This run uses the ASAP7 PDK with modified .lib files. The gates' delay, capacitance and power values were changed, so the results differ from those of the original ASAP7. The other PDK files (.lef, .gds, wire RC) are unchanged.

==> src/rtl/j1_fetch_if.sv <==
// Fetch-stage bundle: ROM read port, redirect request and the instruction valid/ready handshake.
// master = fetch unit, slave = ROM/core environment.
interface j1_fetch_if #(
    parameter int ADDR_WIDTH = 12,
    parameter int DATA_WIDTH = 16
) ();
    logic [ADDR_WIDTH-1:0] rom_address;
    logic                  rom_cen;
    logic [DATA_WIDTH-1:0] rom_q;
    logic                  redirect;
    logic [ADDR_WIDTH-1:0] redirect_pc;
    logic                  insn_valid;
    logic                  insn_ready;
    logic [DATA_WIDTH-1:0] insn;
    logic [ADDR_WIDTH-1:0] insn_pc;

    modport master (
        output rom_address, rom_cen, insn_valid, insn, insn_pc,
        input  rom_q, redirect, redirect_pc, insn_ready
    );

    modport slave (
        input  rom_address, rom_cen, insn_valid, insn, insn_pc,
        output rom_q, redirect, redirect_pc, insn_ready
    );
endinterface

==> src/rtl/j1_fetch.sv <==
// J1 instruction fetch/prefetch: PC-driven ROM reads buffered in a small FIFO, flushed on redirect.
// Optional FETCH_BYPASS_EN forwards rom_q straight to the core when the FIFO is empty.
module j1_fetch #(
    parameter int ADDR_WIDTH = 12,
    parameter int DATA_WIDTH = 16,
    parameter int DEPTH      = 2,
    parameter int RESET_PC   = 0
) (
    input  logic      clock,
    input  logic      reset_n,
    j1_fetch_if.master bus
);
    localparam int PW = (DEPTH > 1) ? $clog2(DEPTH) : 1;
    localparam int OW = PW + 2;
    localparam logic [OW-1:0]         DEPTH_O    = OW'(DEPTH);
    localparam logic [ADDR_WIDTH-1:0] RESET_ADDR = ADDR_WIDTH'(RESET_PC);

    logic [ADDR_WIDTH-1:0] fetch_pc_r;
    logic                  inflight_r;
    logic [ADDR_WIDTH-1:0] inflight_pc_r;
    logic [DATA_WIDTH-1:0] fifo_insn_r [DEPTH];
    logic [ADDR_WIDTH-1:0] fifo_pc_r   [DEPTH];
    logic [PW-1:0]         rd_ptr_r;
    logic [PW-1:0]         wr_ptr_r;
    logic [PW:0]           count_r;

    logic                  fifo_empty_s;
    logic                  bypass_s;
    logic                  insn_valid_s;
    logic [DATA_WIDTH-1:0] insn_s;
    logic [ADDR_WIDTH-1:0] insn_pc_s;
    logic                  pop_s;
    logic                  fifo_pop_s;
    logic                  push_s;
    logic [OW-1:0]         occupancy_s;
    logic                  issue_s;

    // Output selection, handshake decode and the issue decision
    always_comb begin
        fifo_empty_s = (count_r == {(PW+1){1'b0}});
`ifdef FETCH_BYPASS_EN
        bypass_s = fifo_empty_s & inflight_r & ~bus.redirect;
`else
        bypass_s = 1'b0;
`endif
        insn_valid_s = ~fifo_empty_s | bypass_s;
        if (bypass_s) begin
            insn_s    = bus.rom_q;
            insn_pc_s = inflight_pc_r;
        end else begin
            insn_s    = fifo_insn_r[rd_ptr_r];
            insn_pc_s = fifo_pc_r[rd_ptr_r];
        end
        // A pop during redirect is discarded along with the rest of the queue
        pop_s       = insn_valid_s & bus.insn_ready & ~bus.redirect;
        fifo_pop_s  = pop_s & ~fifo_empty_s;
        push_s      = inflight_r & ~bus.redirect & ~(bypass_s & pop_s);
        // Counting the word leaving this cycle keeps one issue per cycle under steady ready
        occupancy_s = OW'(count_r) + OW'(inflight_r) - OW'(pop_s);
        issue_s     = reset_n & ~bus.redirect & (occupancy_s < DEPTH_O);
    end

    assign bus.rom_cen     = issue_s;
    assign bus.rom_address = fetch_pc_r;
    assign bus.insn_valid  = insn_valid_s;
    assign bus.insn        = insn_s;
    assign bus.insn_pc     = insn_pc_s;

    // Fetch PC, in-flight tracking and FIFO pointers/occupancy
    always_ff @(posedge clock) begin
        if (!reset_n) begin
            fetch_pc_r    <= RESET_ADDR;
            inflight_r    <= 1'b0;
            inflight_pc_r <= RESET_ADDR;
            rd_ptr_r      <= {PW{1'b0}};
            wr_ptr_r      <= {PW{1'b0}};
            count_r       <= {(PW+1){1'b0}};
        end else if (bus.redirect) begin
            fetch_pc_r <= bus.redirect_pc;
            inflight_r <= 1'b0;
            rd_ptr_r   <= {PW{1'b0}};
            wr_ptr_r   <= {PW{1'b0}};
            count_r    <= {(PW+1){1'b0}};
        end else begin
            if (issue_s) begin
                fetch_pc_r    <= fetch_pc_r + ADDR_WIDTH'(1);
                inflight_pc_r <= fetch_pc_r;
            end
            inflight_r <= issue_s;
            if (push_s) begin
                wr_ptr_r <= wr_ptr_r + PW'(1);
            end
            if (fifo_pop_s) begin
                rd_ptr_r <= rd_ptr_r + PW'(1);
            end
            case ({push_s, fifo_pop_s})
                2'b10:   count_r <= count_r + (PW+1)'(1);
                2'b01:   count_r <= count_r - (PW+1)'(1);
                default: count_r <= count_r;
            endcase
        end
    end

    // FIFO storage: returning ROM word captured at the tail together with its address
    always_ff @(posedge clock) begin
        if (reset_n && push_s) begin
            fifo_insn_r[wr_ptr_r] <= bus.rom_q;
            fifo_pc_r[wr_ptr_r]   <= inflight_pc_r;
        end
    end
endmodule

==> src/flat_wrapper.sv <==
// flat-port wrapper written by rule: the top's interface ports become plain ports
module j1_fetch_flat 
#(
    parameter int ADDR_WIDTH = 12,
    parameter int DATA_WIDTH = 16,
    parameter int DEPTH      = 2,
    parameter int RESET_PC   = 0
)
  (clock, reset_n, bus_rom_address, bus_rom_cen, bus_insn_valid, bus_insn, bus_insn_pc, bus_rom_q, bus_redirect, bus_redirect_pc, bus_insn_ready);
  j1_fetch_if #(.ADDR_WIDTH(ADDR_WIDTH), .DATA_WIDTH(DATA_WIDTH)) bus_i ();
  input  logic clock;
  input  logic reset_n;
  output wire logic [$bits(bus_i.rom_address)-1:0] bus_rom_address;
  output wire logic [$bits(bus_i.rom_cen)-1:0] bus_rom_cen;
  output wire logic [$bits(bus_i.insn_valid)-1:0] bus_insn_valid;
  output wire logic [$bits(bus_i.insn)-1:0] bus_insn;
  output wire logic [$bits(bus_i.insn_pc)-1:0] bus_insn_pc;
  input wire logic [$bits(bus_i.rom_q)-1:0] bus_rom_q;
  input wire logic [$bits(bus_i.redirect)-1:0] bus_redirect;
  input wire logic [$bits(bus_i.redirect_pc)-1:0] bus_redirect_pc;
  input wire logic [$bits(bus_i.insn_ready)-1:0] bus_insn_ready;
  assign bus_rom_address = bus_i.rom_address;
  assign bus_rom_cen = bus_i.rom_cen;
  assign bus_insn_valid = bus_i.insn_valid;
  assign bus_insn = bus_i.insn;
  assign bus_insn_pc = bus_i.insn_pc;
  assign bus_i.rom_q = bus_rom_q;
  assign bus_i.redirect = bus_redirect;
  assign bus_i.redirect_pc = bus_redirect_pc;
  assign bus_i.insn_ready = bus_insn_ready;
  j1_fetch #(.ADDR_WIDTH(ADDR_WIDTH), .DATA_WIDTH(DATA_WIDTH), .DEPTH(DEPTH), .RESET_PC(RESET_PC)) u_core (.clock(clock), .reset_n(reset_n), .bus(bus_i));
endmodule
==> config.mk <==
export PLATFORM = asap7
export DESIGN_NAME = j1_fetch_flat
export DESIGN_NICKNAME = d
export VERILOG_FILES = /design/src/rtl/j1_fetch_if.sv /design/src/rtl/j1_fetch.sv /design/src/flat_wrapper.sv
export SDC_FILE = /design/constraint.sdc
export NUM_CORES = 1
export LEC_CHECK = 0
export BUFFER_PORTS_ARGS = -buffer_cell BUFx2_ASAP7_75t_R
export CAP_MARGIN = 0
export CELL_PAD_IN_SITES_DETAIL_PLACEMENT = 1
export CELL_PAD_IN_SITES_GLOBAL_PLACEMENT = 1
export CORE_MARGIN = 1
export CORE_UTILIZATION = 48
export CORNER = WC
export DETAILED_ROUTE_END_ITERATION = 12
export PLACE_DENSITY = 0.95
export SYNTH_ARGS = -nofsm -noshare
export SYNTH_HDL_FRONTEND = slang
export SYNTH_SLANG_ARGS = --single-unit
export WC_NLDM_LIB_FILES = /design/modified/asap7sc7p5t_AO_RVT_SS_nldm_211120.lib /design/modified/asap7sc7p5t_INVBUF_RVT_SS_nldm_220122.lib /design/modified/asap7sc7p5t_OA_RVT_SS_nldm_211120.lib /design/modified/asap7sc7p5t_SIMPLE_RVT_SS_nldm_211120.lib /design/modified/asap7sc7p5t_SEQ_RVT_SS_nldm_220123.lib
==> constraint.sdc <==
# times in ps, capacitances in fF
create_clock -name clock -period 1480 [get_ports clock]
set_input_delay 296 -clock clock [delete_from_list [all_inputs] [get_ports clock]]
set_output_delay 296 -clock clock [all_outputs]
set_load 0.5 [all_outputs]
==> asap7_excerpts/config.mk <==
# Excerpt of asap7/config.mk
# The design's config.mk overrides what is set with ?=.
export DONT_USE_CELLS          = *x1p*_ASAP7* *xp*_ASAP7*
export DONT_USE_CELLS          += SDF* ICG*
export IO_PLACER_H             ?= M4
export IO_PLACER_V             ?= M5
export MIN_ROUTING_LAYER       ?= M2
export MIN_CLK_ROUTING_LAYER   ?= M4
export MAX_ROUTING_LAYER       ?= M7
==> asap7_excerpts/tech.lef <==
# Excerpt of asap7/lef/asap7_tech_1x_201209.lef
LAYER M2
  TYPE ROUTING ;
  DIRECTION HORIZONTAL ;
  WIDTH 0.018 ;
  PITCH 0.045 0.036 ;
END M2
LAYER M3
  TYPE ROUTING ;
  DIRECTION VERTICAL ;
  PITCH 0.036 ;
  WIDTH 0.018 ;
END M3
LAYER M4
  TYPE ROUTING ;
  DIRECTION HORIZONTAL ;
  PITCH 0.048 ;
  WIDTH 0.024 ;
END M4
LAYER M5
  TYPE ROUTING ;
  DIRECTION VERTICAL ;
  PITCH 0.048 ;
  WIDTH 0.024 ;
END M5
LAYER M6
  TYPE ROUTING ;
  DIRECTION HORIZONTAL ;
  PITCH 0.064 ;
  WIDTH 0.032 ;
END M6
LAYER M7
  TYPE ROUTING ;
  DIRECTION VERTICAL ;
  PITCH 0.064 ;
  WIDTH 0.032 ;
  TYPE ROUTING ;
  DIRECTION VERTICAL ;
END M7
# Excerpt of asap7/lef/asap7sc7p5t_28_R_1x_220121a.lef
SITE asap7sc7p5t
  CLASS CORE ;
  SIZE 0.054 BY 0.270 ;
END asap7sc7p5t
==> asap7_excerpts/setRC.tcl <==
# Excerpt of asap7/setRC.tcl
# kohm/um and fF/um, for estimates until the routed wires are extracted.
set_layer_rc -layer M2 -resistance 4.62311E-02 -capacitance 1.84542E-01
set_layer_rc -layer M3 -resistance 3.63251E-02 -capacitance 1.53955E-01
set_layer_rc -layer M4 -resistance 2.03083E-02 -capacitance 1.89434E-01
set_layer_rc -layer M5 -resistance 1.93005E-02 -capacitance 1.71593E-01
set_layer_rc -layer M6 -resistance 1.18619E-02 -capacitance 1.76146E-01
set_layer_rc -layer M7 -resistance 1.25311E-02 -capacitance 1.47030E-01
set_wire_rc -signal -resistance 3.23151E-02 -capacitance 1.73323E-01
set_wire_rc -clock -resistance 5.13971E-02 -capacitance 1.44549E-01
==> asap7_excerpts/modified/cells.lib <==
/* modified .lib (not the original values) */
/* An excerpt, not the whole library; the values are the modified ones that the flow read. It holds,
   for a selection of cell families, the type with the most total area after synthesis of the first
   run. It also covers part of the worst setup path after layout of the first run. Delay tables are
   given for some arcs of that path, cut to the rows and columns near its slews and loads. Further
   tables are examples, with their first few index points only. All files have the units and
   conditions of the first. Everything else is left out. */
/* /design/modified/asap7sc7p5t_AO_RVT_SS_nldm_211120.lib (modified) */
library (asap7sc7p5t_AO_RVT_SS_nldm_211120) {
  delay_model : table_lookup;
  capacitive_load_unit (1,ff);
  leakage_power_unit : "1pW";
  time_unit : "1ps";
  voltage_unit : "1V";
  input_threshold_pct_fall : 50;
  input_threshold_pct_rise : 50;
  nom_voltage : 0.63;
  output_threshold_pct_fall : 50;
  output_threshold_pct_rise : 50;
  slew_lower_threshold_pct_fall : 10;
  slew_lower_threshold_pct_rise : 10;
  slew_upper_threshold_pct_fall : 90;
  slew_upper_threshold_pct_rise : 90;
  lu_table_template (delay_template_7x7_x1) {
    variable_1 : input_net_transition;
    variable_2 : total_output_net_capacitance;
  }
  cell (AO21x1_ASAP7_75t_R) {
    area : 0.08748;
    leakage_power () {
      value : 1978.51;
    }
    pin (Y) {
      direction : output;
      function : "(A1 * A2) + (B)";
      timing () {
        related_pin : "A2";
        timing_sense : positive_unate;
        timing_type : combinational;
        cell_fall (delay_template_7x7_x1) {
          index_1 ("20, 40");
          index_2 ("0.72, 1.44, 2.88, 5.76, 11.52");
          values ( \
            "46.763, 53.3051, 64.6107, 85.2555, 125.366", \
            "54.9866, 61.4421, 72.7771, 93.3254, 133.442" \
          );
        }
      }
    }
    pin (A1) {
      direction : input;
      capacitance : 0.478491;
    }
    pin (A2) {
      direction : input;
      capacitance : 0.491274;
    }
    pin (B) {
      direction : input;
      capacitance : 0.492101;
    }
  }
}
/* /design/modified/asap7sc7p5t_INVBUF_RVT_SS_nldm_220122.lib (modified) */
library (asap7sc7p5t_INVBUF_RVT_SS_nldm_211120) {
  lu_table_template (delay_template_7x7_x1) {
    variable_1 : input_net_transition;
    variable_2 : total_output_net_capacitance;
  }
  power_lut_template (power_template_7x7_x1) {
    variable_1 : input_transition_time;
    variable_2 : total_output_net_capacitance;
  }
  cell (BUFx2_ASAP7_75t_R) {
    area : 0.0729;
    leakage_power () {
      value : 3055.16;
    }
    pin (Y) {
      direction : output;
      function : "A";
      timing () {
        related_pin : "A";
        timing_sense : positive_unate;
        timing_type : combinational;
        cell_fall (delay_template_7x7_x1) {
          index_1 ("5, 10, 20, 40, 80");
          index_2 ("1.44, 2.88, 5.76");
          values ( \
            "33.782, 39.4515, 49.089", \
            "35.7975, 41.4488, 51.0999", \
            "40.2092, 45.8805, 55.5188", \
            "48.7868, 54.4675, 64.0674", \
            "62.325, 68.3822, 78.3516" \
          );
        }
      }
      internal_power () {
        related_pin : "A";
        rise_power (power_template_7x7_x1) {
          index_1 ("5, 10");
          index_2 ("1.44, 2.88, 5.76");
          values ( \
            "0.217725, 0.227642, 0.235403", \
            "0.214715, 0.2243, 0.232143" \
          );
        }
      }
    }
    pin (A) {
      direction : input;
      capacitance : 0.53689;
    }
  }
  cell (INVx1_ASAP7_75t_R) {
    area : 0.04374;
    leakage_power () {
      value : 1810.32;
    }
    pin (Y) {
      direction : output;
      function : "!A";
    }
    pin (A) {
      direction : input;
      capacitance : 0.590341;
    }
  }
  cell (INVx4_ASAP7_75t_R) {
    area : 0.08748;
    pin (Y) {
      direction : output;
      function : "!A";
      timing () {
        related_pin : "A";
        timing_sense : negative_unate;
        timing_type : combinational;
        cell_fall (delay_template_7x7_x1) {
          index_1 ("80, 160, 320");
          index_2 ("2.88, 5.76, 11.52, 23.04");
          values ( \
            "28.7296, 38.7522, 53.8371, 75.5926", \
            "38.638, 52.5617, 73.6217, 104.5", \
            "51.7128, 71.4965, 100.826, 143.759" \
          );
        }
      }
    }
    pin (A) {
      direction : input;
      capacitance : 2.21436;
    }
  }
}
/* /design/modified/asap7sc7p5t_OA_RVT_SS_nldm_211120.lib (modified) */
library (asap7sc7p5t_OA_RVT_SS_nldm_211120) {
  lu_table_template (delay_template_7x7_x1) {
    variable_1 : input_net_transition;
    variable_2 : total_output_net_capacitance;
  }
  power_lut_template (power_template_7x7_x1) {
    variable_1 : input_transition_time;
    variable_2 : total_output_net_capacitance;
  }
  cell (OA21x2_ASAP7_75t_R) {
    area : 0.10206;
    leakage_power () {
      value : 3369.17;
    }
    pin (Y) {
      direction : output;
      function : "(A1 * B) + (A2 * B)";
      timing () {
        related_pin : "A1";
        timing_sense : positive_unate;
        timing_type : combinational;
        cell_rise (delay_template_7x7_x1) {
          index_1 ("5, 10");
          index_2 ("1.44, 2.88, 5.76");
          values ( \
            "31.7072, 37.7995, 48.4329", \
            "33.3148, 39.4155, 50.0525" \
          );
        }
      }
      internal_power () {
        related_pin : "B";
        when : "(!A1 * A2)";
        rise_power (power_template_7x7_x1) {
          index_1 ("5, 10, 20");
          index_2 ("1.44, 2.88, 5.76");
          values ( \
            "0.18308, 0.191122, 0.198616", \
            "0.180518, 0.188277, 0.1959", \
            "0.176192, 0.183218, 0.19083" \
          );
        }
      }
    }
    pin (A1) {
      direction : input;
      capacitance : 0.400144;
    }
    pin (A2) {
      direction : input;
      capacitance : 0.423481;
    }
    pin (B) {
      direction : input;
      capacitance : 0.414654;
    }
  }
}
/* /design/modified/asap7sc7p5t_SIMPLE_RVT_SS_nldm_211120.lib (modified) */
library (asap7sc7p5t_SIMPLE_RVT_SS_nldm_211120) {
  lu_table_template (delay_template_7x7_x1) {
    variable_1 : input_net_transition;
    variable_2 : total_output_net_capacitance;
  }
  cell (AND2x2_ASAP7_75t_R) {
    area : 0.08748;
    leakage_power () {
      value : 5713.9;
    }
    pin (Y) {
      direction : output;
      function : "(A * B)";
      timing () {
        related_pin : "A";
        timing_sense : positive_unate;
        timing_type : combinational;
        cell_rise (delay_template_7x7_x1) {
          index_1 ("5, 10, 20");
          index_2 ("1.44, 2.88");
          values ( \
            "47.8804, 57.481", \
            "50.2932, 59.889", \
            "54.7257, 64.2917" \
          );
        }
      }
    }
    pin (A) {
      direction : input;
      capacitance : 0.456446;
    }
    pin (B) {
      direction : input;
      capacitance : 0.500196;
    }
  }
  cell (NAND2x1_ASAP7_75t_R) {
    area : 0.08748;
    leakage_power () {
      value : 1621.64;
    }
    pin (Y) {
      direction : output;
      function : "(!A) + (!B)";
    }
    pin (A) {
      direction : input;
      capacitance : 0.980393;
    }
    pin (B) {
      direction : input;
      capacitance : 0.979911;
    }
  }
  cell (NAND2x2_ASAP7_75t_R) {
    area : 0.1458;
    pin (Y) {
      direction : output;
      function : "(!A) + (!B)";
      timing () {
        related_pin : "B";
        timing_sense : negative_unate;
        timing_type : combinational;
        cell_rise (delay_template_7x7_x1) {
          index_1 ("40, 80, 160, 320");
          index_2 ("11.52, 23.04, 46.08");
          values ( \
            "56.9085, 93.1391, 165.522", \
            "71.6135, 107.68, 180.238", \
            "97.4487, 137.846, 209.771", \
            "132.336, 188.229, 270.552" \
          );
        }
      }
    }
    pin (A) {
      direction : input;
      capacitance : 1.89869;
    }
    pin (B) {
      direction : input;
      capacitance : 2.02561;
    }
  }
  cell (NOR2x1_ASAP7_75t_R) {
    area : 0.08748;
    leakage_power () {
      value : 1988.22;
    }
    pin (Y) {
      direction : output;
      function : "(!A * !B)";
      timing () {
        related_pin : "A";
        timing_sense : negative_unate;
        timing_type : combinational;
        cell_rise (delay_template_7x7_x1) {
          index_1 ("5, 10");
          index_2 ("0.72, 1.44, 2.88");
          values ( \
            "17.4309, 23.2435, 34.7419", \
            "19.471, 25.3267, 36.8724" \
          );
        }
      }
    }
    pin (A) {
      direction : input;
      capacitance : 0.911999;
    }
    pin (B) {
      direction : input;
      capacitance : 0.926984;
    }
  }
  cell (OR3x1_ASAP7_75t_R) {
    area : 0.08748;
    leakage_power () {
      value : 1850.68;
    }
    pin (Y) {
      direction : output;
      function : "(A) + (B) + (C)";
      timing () {
        related_pin : "A";
        timing_sense : positive_unate;
        timing_type : combinational;
        cell_rise (delay_template_7x7_x1) {
          index_1 ("5, 10, 20");
          index_2 ("0.72, 1.44");
          values ( \
            "23.101, 28.9532", \
            "25.1952, 31.0763", \
            "29.3717, 35.2216" \
          );
        }
      }
    }
    pin (A) {
      direction : input;
      capacitance : 0.422868;
    }
    pin (B) {
      direction : input;
      capacitance : 0.393395;
    }
    pin (C) {
      direction : input;
      capacitance : 0.393796;
    }
  }
  cell (XNOR2x2_ASAP7_75t_R) {
    area : 0.16038;
    leakage_power () {
      value : 5871.13;
    }
    pin (Y) {
      direction : output;
      function : "(A * B) + (!A * !B)";
      timing () {
        related_pin : "A";
        timing_sense : positive_unate;
        timing_type : combinational;
        when : "B";
        cell_rise (delay_template_7x7_x1) {
          index_1 ("5, 10, 20");
          index_2 ("1.44, 2.88");
          values ( \
            "34.804, 41.2271", \
            "36.2484, 42.6737", \
            "39.0951, 45.5087" \
          );
        }
      }
    }
    pin (A) {
      direction : input;
      capacitance : 0.694687;
    }
    pin (B) {
      direction : input;
      capacitance : 0.661269;
    }
  }
}
/* /design/modified/asap7sc7p5t_SEQ_RVT_SS_nldm_220123.lib (modified) */
library (asap7sc7p5t_SEQ_RVT_SS_nldm_220123) {
  lu_table_template (delay_template_7x7) {
    variable_1 : input_net_transition;
    variable_2 : total_output_net_capacitance;
  }
  power_lut_template (passive_power_template_7x1) {
    variable_1 : input_transition_time;
  }
  cell (DFFHQNx1_ASAP7_75t_R) {
    area : 0.2916;
    leakage_power () {
      value : 3746.41;
    }
    pin (QN) {
      direction : output;
      function : "IQN";
      timing () {
        related_pin : "CLK";
        timing_sense : non_unate;
        timing_type : rising_edge;
        cell_rise (delay_template_7x7) {
          index_1 ("5, 10");
          index_2 ("0.72, 1.44, 2.88");
          values ( \
            "80.6054, 89.5456, 104.185", \
            "82.7196, 91.6537, 106.3" \
          );
        }
      }
    }
    pin (CLK) {
      direction : input;
      capacitance : 0.379642;
      internal_power () {
        when : "(!D * !QN)";
        fall_power (passive_power_template_7x1) {
          index_1 ("5, 10, 20");
          values ( \
            "0.749161, 0.74567, 0.738869" \
          );
        }
      }
    }
    pin (D) {
      direction : input;
      capacitance : 0.446017;
    }
    ff (IQN,IQNN) {
      clocked_on : "CLK";
      next_state : "!D";
    }
  }
}
(results with the modified .lib)
[Word-level counts from Yosys, hierarchy flattened]
Memory sizes are Yosys's and may differ from the RTL's. A register that Yosys moved wholly into a read port is not among the register bits.
Cells that the tools add are included.
Storage, ports and cells
  bits in registers: 29
  memory bits (writable): 56
  logic and storage cells: 42
  memories kept: 2
Memories
  u_core.fifo_insn_r: words 2, bits a word 16, read ports 1, clocked after Yosys merged registers in 1, wr ports 1, line j1_fetch.sv:21  | logic [DATA_WIDTH-1:0] fifo_insn_r [DEPTH];
  u_core.fifo_pc_r: words 2, bits a word 12, read ports 1, clocked after Yosys merged registers in 1, wr ports 1, line j1_fetch.sv:22  | logic [ADDR_WIDTH-1:0] fifo_pc_r [DEPTH];
Cells by class
  $add $sub $neg: 7
  order comparisons: 1
  equality and inequality tests: 2
  muxes and demuxes: 9
  bitwise gates (word level): 9
  reductions and logical operators: 6
Operator list (count)
  12-bit two-way mux: 2
  12-bit by 1-bit adder with 12-bit output (second input constant): 1
  1-bit bitwise AND: 6
  1-bit two-way mux: 6
  2-bit one-hot mux with 2 select lines: 1
  2-bit nonzero test: 2
  2-bit by 1-bit adder with 3-bit output: 1
  3-bit by 2-bit < comparator with 1-bit output (second input constant): 1
  1-bit inverter: 3
  3-bit by 1-bit subtractor with 3-bit output: 1
  1-bit adder (second input constant): 2
  2-bit by 1-bit adder with 2-bit output (second input constant): 1
  2-bit by 1-bit == test with 1-bit output (second input constant): 1
  2-bit == test (second input constant): 1
  2-bit zero test: 1
  2-bit AND reduction: 1
  2-bit OR reduction: 1
  2-bit by 1-bit subtractor with 2-bit output (second input constant): 1
  1-bit logical AND: 1

[Logic depth before layout (Yosys ltp)]
Gate-level depths: netlist of the first run.
  word-level depth: 9
  depth in mapped cells: 8
  mapped depth without buffers: 6

[Worst setup path after synthesis of the first run]
Ideal clock, no wire load.
  path kind: input to output
  start: in bus_insn_ready
  end: out bus_rom_cen
  data arrival time: 503.8 ps
  path slack: 680.2 ps
  cell stages on the path: 5
  path through: AO21x1 AO21x1 BUFx6f NAND2x2 INVx4
Between the ends
  longest elaborated chain between the ends: 5
Ends and longest elaborated chain
  from (decl): line flat_wrapper.sv:21  | input wire logic [$bits(bus_i.insn_ready)-1:0] bus_insn_ready;
  1-bit bitwise AND (2 in a row): line j1_fetch.sv:55  | pop_s = insn_valid_s & bus.insn_ready & ~bus.redirect;
  3-bit by 1-bit subtractor with 3-bit output: line j1_fetch.sv:59  | occupancy_s = OW'(count_r) + OW'(inflight_r) - OW'(pop_s);
  3-bit by 2-bit < comparator with 1-bit output: line j1_fetch.sv:60  | issue_s = reset_n & ~bus.redirect & (occupancy_s < DEPTH_O);
  1-bit bitwise AND: line j1_fetch.sv:60
  to (decl): line flat_wrapper.sv:14  | output wire logic [$bits(bus_i.rom_cen)-1:0] bus_rom_cen;
Every way passes these cells.

[Final worst setup path of the first run]
Ends and elaborated chain as after synthesis.

[The excerpt's cells in the synthesized netlist of the first run]
Cells by type
  DFFHQNx1: count 86, total area 25.078 µm²
  OA21x2: count 62, total area 6.328 µm²
  BUFx2: count 73, total area 5.322 µm²
  NAND2x1: count 51, total area 4.461 µm²
  AO21x1: count 40, total area 3.499 µm²
  AND2x2: count 36, total area 3.149 µm²
  INVx1: count 48, total area 2.100 µm²
  NOR2x1: count 19, total area 1.662 µm²
  OR3x1: count 8, total area 0.700 µm²
  XNOR2x2: count 1, total area 0.160 µm²
  NAND2x2: count 1, total area 0.146 µm²
  INVx4: count 1, total area 0.087 µm²
  types not in the excerpt (18): count 73, total area 8.340 µm²
  all cells: count 499, total area 61.032 µm²

[Cell delays on the worst setup path of the routed design of the first run]
Extracted parasitics: loads include the wires, and delays are computed at the effective capacitance, not at the whole load.
Start of the path
  path kind: input to output
  input arrival: 296.0 ps
Arcs
  BUFx2: arc A -> Y, edges fall -> fall, wire delay to the input 0.0 ps, slew at the input 0.1 ps, load 4.39 fF, arc delay 42.3 ps
  AO21x1: arc A2 -> Y, edges fall -> fall, wire delay to the input 0.5 ps, slew at the input 37.0 ps, load 1.63 fF, arc delay 61.6 ps
  AO21x1: arc A2 -> Y, edges fall -> fall, wire delay to the input 0.2 ps, slew at the input 37.4 ps, load 9.24 fF, arc delay 115.3 ps
  NAND2x2: arc B -> Y, edges fall -> rise, wire delay to the input 1.5 ps, slew at the input 150.3 ps, load 18.78 fF, arc delay 117.2 ps
  INVx4: arc A -> Y, edges rise -> fall, wire delay to the input 0.8 ps, slew at the input 167.4 ps, load 6.13 fF, arc delay 54.6 ps
  BUFx2: arc A -> Y, edges fall -> fall, wire delay to the input 0.8 ps, slew at the input 63.4 ps, load 0.74 fF, arc delay 53.9 ps
End of the path
  data arrival time: 744.8 ps
  required time: 1184.0 ps
  path slack: 439.2 ps

(results with the modified .lib)
==> out/metrics.csv, run 1 <==
stage,metric,value,unit
run_status,status,"finished, final reports clean",
die,total core area,124,um^2
min_path,hold depth,1,
power,logic gate share of total power,0.193,
routing,"antenna viol nets, final",0,
min_path,Tightest Hold Check Type,reg -> reg,
timing,Final Setup Violations,0,
timing,worst slew pin tran,254,ps
clock_tree,setup bufs post-CTS,0,
synth,Synth area leader,DFFHQNx1,
power,switching share of power,0.168,
setup_path,R2R setup slack,789,ps
placement,DP Worst Slack,438,ps
synth,top-count cell post-synth,DFFHQNx1,
die,die height,13.3,um
min_path,Hold Crit Start,u_core.fifo_pc_r[0][8],
clock_tree,H-tree levels,3,
placement,gpl congestion,0.505,
timing,Post-Route Skew,7.19,ps
synth,Mapped Nets,531,
power,Seq pwr share,0.619,
power,Int Pwr,0.152,mW
finish,post-layout net count,532,
timing,Slew HR,0.206,
setup_path,crit path DAT,745,ps
timing,final hold slack,102,ps
power,Max VDD drop,1.81,mV
routing,Pre-Repair DR Iteration Count,3,
clock_tree,clk sink count,86,
finish,Area Overhead vs Synth,4.61,%
synth,Commonest cells post-synth,"DFFHQNx1, BUFx2, OA21x2",
finish,Filler cells,855,
synth,"Seq/Total Area, Yosys",0.411,
timing,crit path time final,1041,ps
setup_path,RR Startpoint,u_core.inflight_r,
synth,Post-Synthesis Cells,499,
clock_tree,Clock transition at path regs,43,ps
timing,Max Slew Vio Count,0,
clock_tree,post-cts resize count,0,
timing,final setup margin,439,ps
synth,Synth top area share,0.411,
routing,drt drc,0,
die,Initial Util,0.491,
clock_tree,number of buffers created by CTS,9,
setup_path,critical path data required time,1184,ps
power,Power Dens Cells,2890,nW/um^2
synth,Synth cell types,30,
die,die area,176,um^2
synth,Synth Warn #,1,
setup_path,critical path capture point type,primary output,
clock_tree,clk buf depth,2,
synth,largest cells by area after synthesis,"DFFHQNx1, OA21x2, BUFx2",
routing,initial DRC count,88,
clock_tree,worst skew pair latency,116,ps
setup_path,worst setup path category,in -> out,
routing,Via density,6.52,
global_routing,Overflow after GRT,0,
global_routing,vias in the first global route,3787,
finish,Util after Layout,0.513,
synth,Yosys reg bits,86,
die,row count,41,
synth,Mapped Avg Cell Area,0.122,um^2
global_routing,GRT Total Usage,0.0752,
synth,top_reg_cell synth,DFFHQNx1,
synth,Post-synth ARST share,0,
setup_path,crit path max fanout,23,
timing,fmax,961,MHz
power,clock power share,0.188,
power,Switch Pwr,0.0310,mW
power,leakage power,1190,nW
clock_tree,CTS root buf,BUFx4,
timing,final worst-path cycle share,0.703,
synth,Post-Syn Area,61.0,um^2
routing,routed wire length,1050,um
clock_tree,CTS Hold Bufs,0,
global_routing,largest net degree at the start of global routing,41,
finish,antenna cells,0,
min_path,Worst Hold Endpoint,u_core.fifo_pc_r[0][8],
setup_path,Setup crit start kind,primary input,
job,number of maximum-capacitance violations,0,
global_routing,first-pass GRT wire length,1740,um
die,die width,13.3,um
finish,share of cells above drive strength 1,0.415,
clock_tree,CTS tree,done,
die,io pins,74,
timing,"Hold Vio Cnt, Final",0,
routing,Routed wire per std cell,1.79,um
timing,RSZ-0062 raised after global routing,no,
setup_path,Worst Reg-to-Reg Cells,5,
placement,Port-buffer cells,73,
setup_path,FF-to-FF End,u_core.fifo_insn_r[0][3],
routing,routed vias,3823,
timing,total negative slack,0,ps
placement,HPWL after detailed placement,789,um
layer usage:
layer	wire length [um]	GRT usage	share of wire	up-vias
M7	0	0	0	-
M6	0	0	0	0
M5	54	0.0348	0.051	0
M4	74	0.0262	0.070	51
M3	501	0.146	0.48	161
M2	421	0.163	0.40	2047
M1	-	-	-	1564
worst max-delay path, cell delays in order:
cell	delay, ps
BUFx2	42
AO21x1	62
AO21x1	115
NAND2x2	117
INVx4	55
BUFx2	54
registers in the layout, summed over array words and instances (netlist names), named ones only:
signal / cells
u_core.bus.rom_address: 12
u_core.count_r: 2
u_core.fifo_insn_r: 32
u_core.fifo_pc_r: 24
u_core.inflight_pc_r: 12
u_core.inflight_r: 1
u_core.rd_ptr_r: 1
u_core.wr_ptr_r: 1
per-stage QoR:
stage / cell area (um^2) / total power, mW / cells
after floorplan: 61.0 / 0.152 / 499
after global placement: 62.4 / 0.153 / 571
after detailed placement: 62.4 / 0.154 / 571
after CTS: 63.8 / 0.185 / 586
after global routing: 63.8 / 0.189 / 586
final: 63.8 / 0.185 / 586
cell usage in the layout, fill, tap and decap left out, drive strengths merged:
master and n:
DFFHQN 86, BUF 86, OA21 62, INV 53, NAND2 52, AO21 40
AND2 37, AOI21 21, NOR2 19, OA211 12, AND3 9, OR3 8
AO32 5, OAI21 3, OR4 2, NOR3 2, AOI211 1, OR5 1
AND4 1, OR2 1, XOR2 1, AO22 1, XNOR2 1
worst max-delay path by stage:
stage                        start           to  slack (ps)  cells past startpoint
finish              bus_insn_ready  bus_rom_cen         439                      6
global route        bus_insn_ready  bus_rom_cen         416                      6
CTS                 bus_insn_ready  bus_rom_cen         437                      6
detailed placement  bus_insn_ready  bus_rom_cen         438                      6
global placement    bus_insn_ready  bus_rom_cen         457                      6
floorplan           bus_insn_ready  bus_rom_cen         680                      5
power groups by stage:
stage | combinational (mW) | sequential [mW] | clock [mW]
finish | 0.0356 | 0.114 | 0.0348
CTS | 0.0361 | 0.114 | 0.0351
global route | 0.0376 | 0.115 | 0.0368
global placement | 0.0353 | 0.118 | 0
floorplan | 0.0345 | 0.117 | 0
detailed placement | 0.0359 | 0.118 | 0
cells by family after synthesis:
kind of cell | after synthesis | synth area share
compound gates | 145 | 0.245
simple gates | 132 | 0.197
buf+inv | 134 | 0.143
xor+xnor | 2 | 0.00526
flops | 86 | 0.411
cell type report:
cell class	instances	area (um^2)	share of cell area
multi-input combinational	279	27.3	0.427
sequential	86	25.1	0.393
timing repair buffer	75	5.47	0.0856
tap	82	2.39	0.0375
inverter	49	2.19	0.0343
clock buffer	11	1.17	0.0183
clock inverter	4	0.277	0.00434
No activity file was read; power rests on OpenSTA's default activity.
==> run 2: changes to the inputs <==
--- a/config.mk
+++ b/config.mk
@@ -10,10 +10,10 @@
 export CELL_PAD_IN_SITES_DETAIL_PLACEMENT = 1
 export CELL_PAD_IN_SITES_GLOBAL_PLACEMENT = 1
 export CORE_MARGIN = 1
-export CORE_UTILIZATION = 48
+export CORE_UTILIZATION = 45
 export CORNER = WC
 export DETAILED_ROUTE_END_ITERATION = 12
-export PLACE_DENSITY = 0.95
+export PLACE_DENSITY = 0.9
 export SYNTH_ARGS = -nofsm -noshare
 export SYNTH_HDL_FRONTEND = slang
 export SYNTH_SLANG_ARGS = --single-unit
==> constraint.sdc (replaced) <==
# times in ps, capacitances in fF
create_clock -name clock -period 980 [get_ports clock]
set_input_delay 196 -clock clock [delete_from_list [all_inputs] [get_ports clock]]
set_output_delay 196 -clock clock [all_outputs]
set_load 0.5 [all_outputs]
(results with the modified .lib)
==> run 2 against run 1 <==
Non-clock buffer count up 1. Die area up 5.6%. Worst setup slack worse by 250 ps. Power up 54%. Flip-flop and latch count unchanged. Sequential power up 51%. Clock skew up 1.0 ps. Cell count up 0.68%. Critical path depth down 2. Clock power up 69%.
==> out/metrics.csv, run 2 (synthesis results as in run 1) <==
stage,metric,value,unit,change
run_status,status,"finished, final reports clean",,
placement,Cells after DPL,574,,+0.53%
clock_tree,clk buf depth,2,,unchanged
clock_tree,CTS root buf,BUFx4,,
power,Pwr Total,0.285,mW,+54%
timing,Post-Route Skew,8.23,ps,+1.04 ps
finish,Area Overhead vs Synth,5.26,%,
global_routing,first-pass GRT wire length,1740,um,-0.12%
clock_tree,clk sink count,86,,unchanged
min_path,Tightest Hold Check Type,reg -> reg,,
global_routing,vias in the first global route,3823,,+0.95%
finish,max reg flops,32,,unchanged
timing,fmax,1270,MHz,
setup_path,Worst path max stage delay,222,ps,+105 ps
timing,Slew HR,0.302,,+0.0953
placement,Port-buffer cells,73,,unchanged
setup_path,crit path cell chain,BUFx2 > NAND2x1 > OA21x2 > BUFx2,,
timing,RSZ-0062 raised after global routing,no,,
timing,Final Setup Violations,0,,unchanged
die,die height,13.6,um,+2.8%
timing,worst slew pin tran,224,ps,-30.5 ps
clock_tree,post-cts resize count,0,,unchanged
setup_path,crit path max fanout,36,,+57%
die,total core area,132,um^2,+5.9%
die,Initial Util,0.464,,-0.0273
placement,gpl congestion,0.512,,+1.5%
finish,top flop regs,"u_core.fifo_insn_r (32), u_core.fifo_pc_r (24)",,
finish,Util after Layout,0.488,,-0.0256
setup_path,critical path capture point type,primary output,,
timing,total negative slack,0,ps,unchanged
setup_path,FF-to-FF End,u_core.fifo_insn_r[0][1],,
global_routing,Overflow after GRT,0,,unchanged
setup_path,Buf/Inv on CP,2,,-1
timing,"Hold Vio Cnt, Final",0,,unchanged
global_routing,M4 usage,0.0284,,+0.00225
min_path,Worst Hold Endpoint,u_core.fifo_pc_r[0][8],,
finish,"most common cell after layout, fill and taps aside",DFFHQNx1,,
setup_path,Slowest cell on crit path,DFFHQNx3,,
global_routing,GRT M2 Usage,0.154,,-0.00986
routing,Via density,6.46,,-0.96%
finish,"commonest non-fill, non-tap cells in the layout","DFFHQNx1, BUFx2, OA21x2",,
timing,crit path time final,788,ps,
routing,Pre-Repair DR Iteration Count,3,,unchanged
global_routing,largest net degree at the start of global routing,41,,unchanged
timing,final worst-path cycle share,0.804,,
setup_path,RR Startpoint,u_core.inflight_r,,
clock_tree,H-tree levels,3,,unchanged
min_path,Hold Crit Start,u_core.fifo_pc_r[0][8],,
routing,routed wire length,1070,um,+1.7%
routing,initial DRC count,109,,+24%
global_routing,GRT Total Usage,0.0734,,-0.00179
die,row count,42,,+2.4%
clock_tree,CTS tree,done,,
setup_path,Worst path most repeated cell,BUFx2,,
routing,"antenna viol nets, final",0,,unchanged
timing,Max Slew Vio Count,0,,unchanged
die,io pins,74,,unchanged
finish,post-layout net count,533,,+0.19%
power,Max VDD drop,1.62,mV,-11%
global_routing,M3 usage,0.147,,+0.00177
power,leakage power,1200,nW,+1.4%
setup_path,crit path DAT,592,ps,-152 ps
clock_tree,number of buffers created by CTS,9,,unchanged
clock_tree,setup bufs post-CTS,0,,unchanged
power,Power Dens Cells,4430,nW/um^2,+53%
setup_path,Setup crit start kind,register,,
routing,drt drc,0,,unchanged
job,number of maximum-capacitance violations,0,,unchanged
setup_path,critical path data required time,784,ps,-400 ps
die,die area,186,um^2,+5.6%
finish,final cell count without fillers,590,,+0.68%
die,die width,13.6,um,+2.8%
setup_path,Worst Reg-to-Reg Cells,5,,unchanged
routing,routed vias,3812,,-0.29%
setup_path,"CP delay by family, top",flip-flops,,
finish,share of cells above drive strength 1,0.417,,+0.00231
routing,Routed wire per std cell,1.81,um,+1.0%
placement,HPWL after detailed placement,793,um,+0.60%
clock_tree,Clock transition at path regs,48,ps,+5 ps
finish,Top reg by flops,u_core.fifo_insn_r,,
clock_tree,worst skew pair latency,120,ps,+4 ps
min_path,hold depth,1,,unchanged
finish,antenna cells,0,,unchanged
setup_path,R2R setup slack,377,ps,-412 ps
timing,final hold slack,102,ps,-0.605 ps
setup_path,worst setup path category,reg -> out,,
clock_tree,CTS Hold Bufs,0,,unchanged
global_routing,GR peak layer,M2,,
[run 2: cell types whose count changed in the layout (fill, tap and decap cells not counted)]
cell,change
BUFx5,+1
INVx2,-1
INVx3,+1
BUFx8,-1
BUFx12f,+1
INVx6,+1
[run 2: worst reg2reg max path, stage by stage, from the launching register on]
cell      delay, ps
DFFHQNx1        131
INVx1            58
AND3x1          171
BUFx5           137
NOR2x1           46
AO21x1           57
[run 2: power breakdown]
group	internal [mW]	leakage, nW	switching (mW)
Combinational	0.0383	858	0.0143
Clock	0.0318	51.0	0.0269
Sequential	0.164	292	0.00830
Total	0.234	1200	0.0495
[run 2: worst max-delay path by stage]
stage	slack (ps)	endpoint	depth (start not counted)	from
after floorplan	380	bus_rom_cen	5	bus_insn_ready
after global placement	137	u_core.fifo_insn_r[0][13]	7	bus_redirect
after detailed placement	113	u_core.fifo_insn_r[0][1]	7	bus_redirect
after CTS	187	bus_insn_pc[3]	4	register
after global routing	163	bus_insn_pc[5]	4	register
final	192	bus_insn_pc[9]	4	register
[run 2: cell type report]
class / instances / area (um^2)
sequential: 86 / 25.1
inverter: 49 / 2.19
multi-input combinational: 279 / 27.3
tap: 84 / 2.45
fill: 901 / 67.4
clock buffer: 11 / 1.25
timing repair buffer: 76 / 5.58
clock inverter: 5 / 0.408
[run 2: metal layers]
metal | routed length, um | vias up
M2 | 425 | 2037
M1 | - | 1567
M7 | 0 | -
M3 | 516 | 157
M5 | 43 | 0
M6 | 0 | 0
M4 | 85 | 51
[run 2: metrics by stage]
stage	area, um^2	setup slack (ps)
2_1_floorplan	61.0	380
3_3_place_gp	62.6	137
3_5_place_dp	62.6	113
4_1_cts	64.2	187
5_1_grt	64.2	163
6_report	64.2	192
==> run 3: changes to the inputs <==
==> constraint.sdc (replaced) <==
# times in ps, capacitances in fF
create_clock -name clock -period 820 [get_ports clock]
set_input_delay 164 -clock clock [delete_from_list [all_inputs] [get_ports clock]]
set_output_delay 164 -clock clock [all_outputs]
set_load 0.5 [all_outputs]
(results with the modified .lib)
==> run 3 against run 2 <==
Clock-buffer cell count unchanged. Clock power up 0.9%. Design area down 0.20%. Cell count up 0.34%. Flip-flop and latch count unchanged. Global-route usage up 0.065 points. Combinational power up 19%. Critical path depth up 1. Register-to-register slack worse by 150 ps. Non-clock buffer count up 2. Critical path type unchanged. Highest routed layer unchanged.
==> out/metrics.csv, run 3 (synthesis results as in run 1) <==
stage,metric,value,unit,change
finish,"most common cell after layout, fill and taps aside",DFFHQNx1,,
routing,Via density,6.56,,+1.6%
power,Int Pwr,0.272,mW,+16%
die,die height,13.6,um,unchanged
clock_tree,clk buf depth,2,,unchanged
setup_path,RR Startpoint,u_core.inflight_r,,
finish,antenna cells,0,,unchanged
timing,Post-Route Skew,7.46,ps,-0.772 ps
placement,HPWL after detailed placement,788,um,-0.71%
min_path,Tightest Hold Check Type,in -> reg,,
clock_tree,CTS tree,done,,
setup_path,Worst Reg-to-Reg Cells,6,,+1
global_routing,GRT Total Usage,0.0740,,+0.000647
die,row count,42,,unchanged
finish,Top reg by flops,u_core.fifo_insn_r,,
routing,"antenna viol nets, final",0,,unchanged
setup_path,crit path max fanout,10,,-72%
global_routing,largest net degree at the start of global routing,45,,+9.8%
routing,Routed wire per std cell,1.83,um,+0.87%
routing,drt drc,0,,unchanged
clock_tree,CTS root buf,BUFx4,,
timing,worst slew pin tran,239,ps,+15.1 ps
power,Max VDD drop,1.89,mV,+17%
routing,routed wire length,1080,um,+1.2%
global_routing,vias in the first global route,3896,,+1.9%
placement,gpl congestion,0.505,,-1.4%
power,leakage power,1190,nW,-0.81%
timing,Max Slew Vio Count,0,,unchanged
die,die width,13.6,um,unchanged
power,Pwr Total,0.329,mW,+16%
finish,design area,64.1,um^2,-0.20%
routing,Pre-Repair DR Iteration Count,2,,-1
timing,Final Setup Violations,0,,unchanged
die,Initial Util,0.464,,unchanged
timing,final worst-path cycle share,0.900,,
placement,DP Worst Slack,120,ps,+6.92 ps
timing,fmax,1350,MHz,
die,io pins,74,,unchanged
finish,top flop regs,"u_core.fifo_insn_r (32), u_core.fifo_pc_r (24)",,
min_path,hold depth,2,,+1
routing,routed vias,3885,,+1.9%
timing,"Hold Vio Cnt, Final",0,,unchanged
clock_tree,number of buffers created by CTS,9,,unchanged
setup_path,crit path to,bus_rom_cen,,
clock_tree,CTS Hold Bufs,0,,unchanged
power,clock power share,0.180,,-0.026
setup_path,Setup crit start,u_core.inflight_r,,
power,Power Dens Cells,5130,nW/um^2,+16%
clock_tree,worst skew pair latency,117,ps,-3 ps
timing,crit path time final,738,ps,
setup_path,worst setup path category,reg -> out,,
setup_path,critical path data required time,656,ps,-128 ps
power,Switch Pwr,0.0560,mW,+13%
setup_path,R2R setup slack,222,ps,-155 ps
clock_tree,Clock transition at path regs,44,ps,-4 ps
setup_path,crit path DAT,574,ps,-18 ps
clock_tree,setup bufs post-CTS,0,,unchanged
timing,final setup margin,81.6,ps,-110 ps
routing,initial DRC count,97,,-11%
run_status,status,"finished, final reports clean",,
power,Seq pwr share,0.626,,+0.020
finish,post-layout net count,535,,+0.38%
job,number of maximum-capacitance violations,0,,unchanged
setup_path,FF-to-FF End,u_core.inflight_pc_r[5],,
clock_tree,H-tree levels,3,,unchanged
die,die area,186,um^2,unchanged
finish,"commonest non-fill, non-tap cells in the layout","DFFHQNx1, BUFx2, OA21x2",,
timing,RSZ-0062 raised after global routing,no,,
global_routing,first-pass GRT wire length,1750,um,+0.69%
placement,placed instance area,62.7,um^2,+0.26%
clock_tree,clk sink count,86,,unchanged
global_routing,Overflow after GRT,0,,unchanged
power,switching share of power,0.170,,-0.00364
timing,total negative slack,0,ps,unchanged
clock_tree,post-cts resize count,0,,unchanged
finish,Area Overhead vs Synth,5.04,%,
power,logic gate share of total power,0.194,,+0.006
die,total core area,132,um^2,unchanged
timing,Slew HR,0.254,,-0.0473
placement,Port-buffer cells,73,,unchanged
setup_path,critical path capture point type,primary output,,
finish,max reg flops,32,,unchanged
setup_path,Setup crit start kind,register,,
finish,share of cells above drive strength 1,0.419,,+0.00230
run 3: worst max-delay path, cell delays in order, from the launching register on:
cell	delay, ps
DFFHQNx1	131
AO21x1	78
AO21x1	115
NAND2x2	50
INVx4	36
BUFx2	46
run 3: layer usage:
metal	routed length [um]	GRT usage
M2	451	0.162
M3	508	0.144
M4	70	0.0265
M5	51	0.0306
M6	0	0
M7	0	0
run 3: power groups by stage:
| stage | combinational [mW] | sequential [mW] | clock, mW |
|---|---|---|---|
| CTS | 0.0647 | 0.206 | 0.0603 |
| floorplan | 0.0615 | 0.211 | 0 |
| global placement | 0.0634 | 0.212 | 0 |
| global route | 0.0673 | 0.206 | 0.0635 |
| finish | 0.0639 | 0.206 | 0.0592 |
| detailed placement | 0.0645 | 0.213 | 0 |
run 3: final cells by class:
cell class                      count  area [um^2]
Clock buffer                       11         1.06
Tap cell                           84         2.45
Sequential cell                    86         25.1
Fill cell                         908         67.5
Multi-Input combinational cell    279         27.3
Timing Repair Buffer               78         5.74
Clock inverter                      5        0.306
Inverter                           49         2.19
run 3: metrics by stage:
stage / std cells / util / hold slack (ps)
after CTS: 592 / 0.487 / 85.6
after detailed placement: 576 / 0.477 / 103
after floorplan: 499 / - / 99.4
after global routing: 592 / 0.487 / 78.8
after global placement: 576 / 0.477 / 102
final: 592 / 0.487 / 89.9
run 3: worst min path at each step:
stage                            from                       end  slack, ps
3_3_place_gp   u_core.fifo_pc_r[0][4]    u_core.fifo_pc_r[0][4]        102
2_1_floorplan  u_core.fifo_pc_r[0][0]    u_core.fifo_pc_r[0][0]         99
4_1_cts                  bus_rom_q[9]  u_core.fifo_insn_r[0][9]         86
5_1_grt                  bus_rom_q[9]  u_core.fifo_insn_r[0][9]         79
3_5_place_dp   u_core.fifo_pc_r[0][7]    u_core.fifo_pc_r[0][7]        103
6_report                 bus_rom_q[9]  u_core.fifo_insn_r[0][9]         90
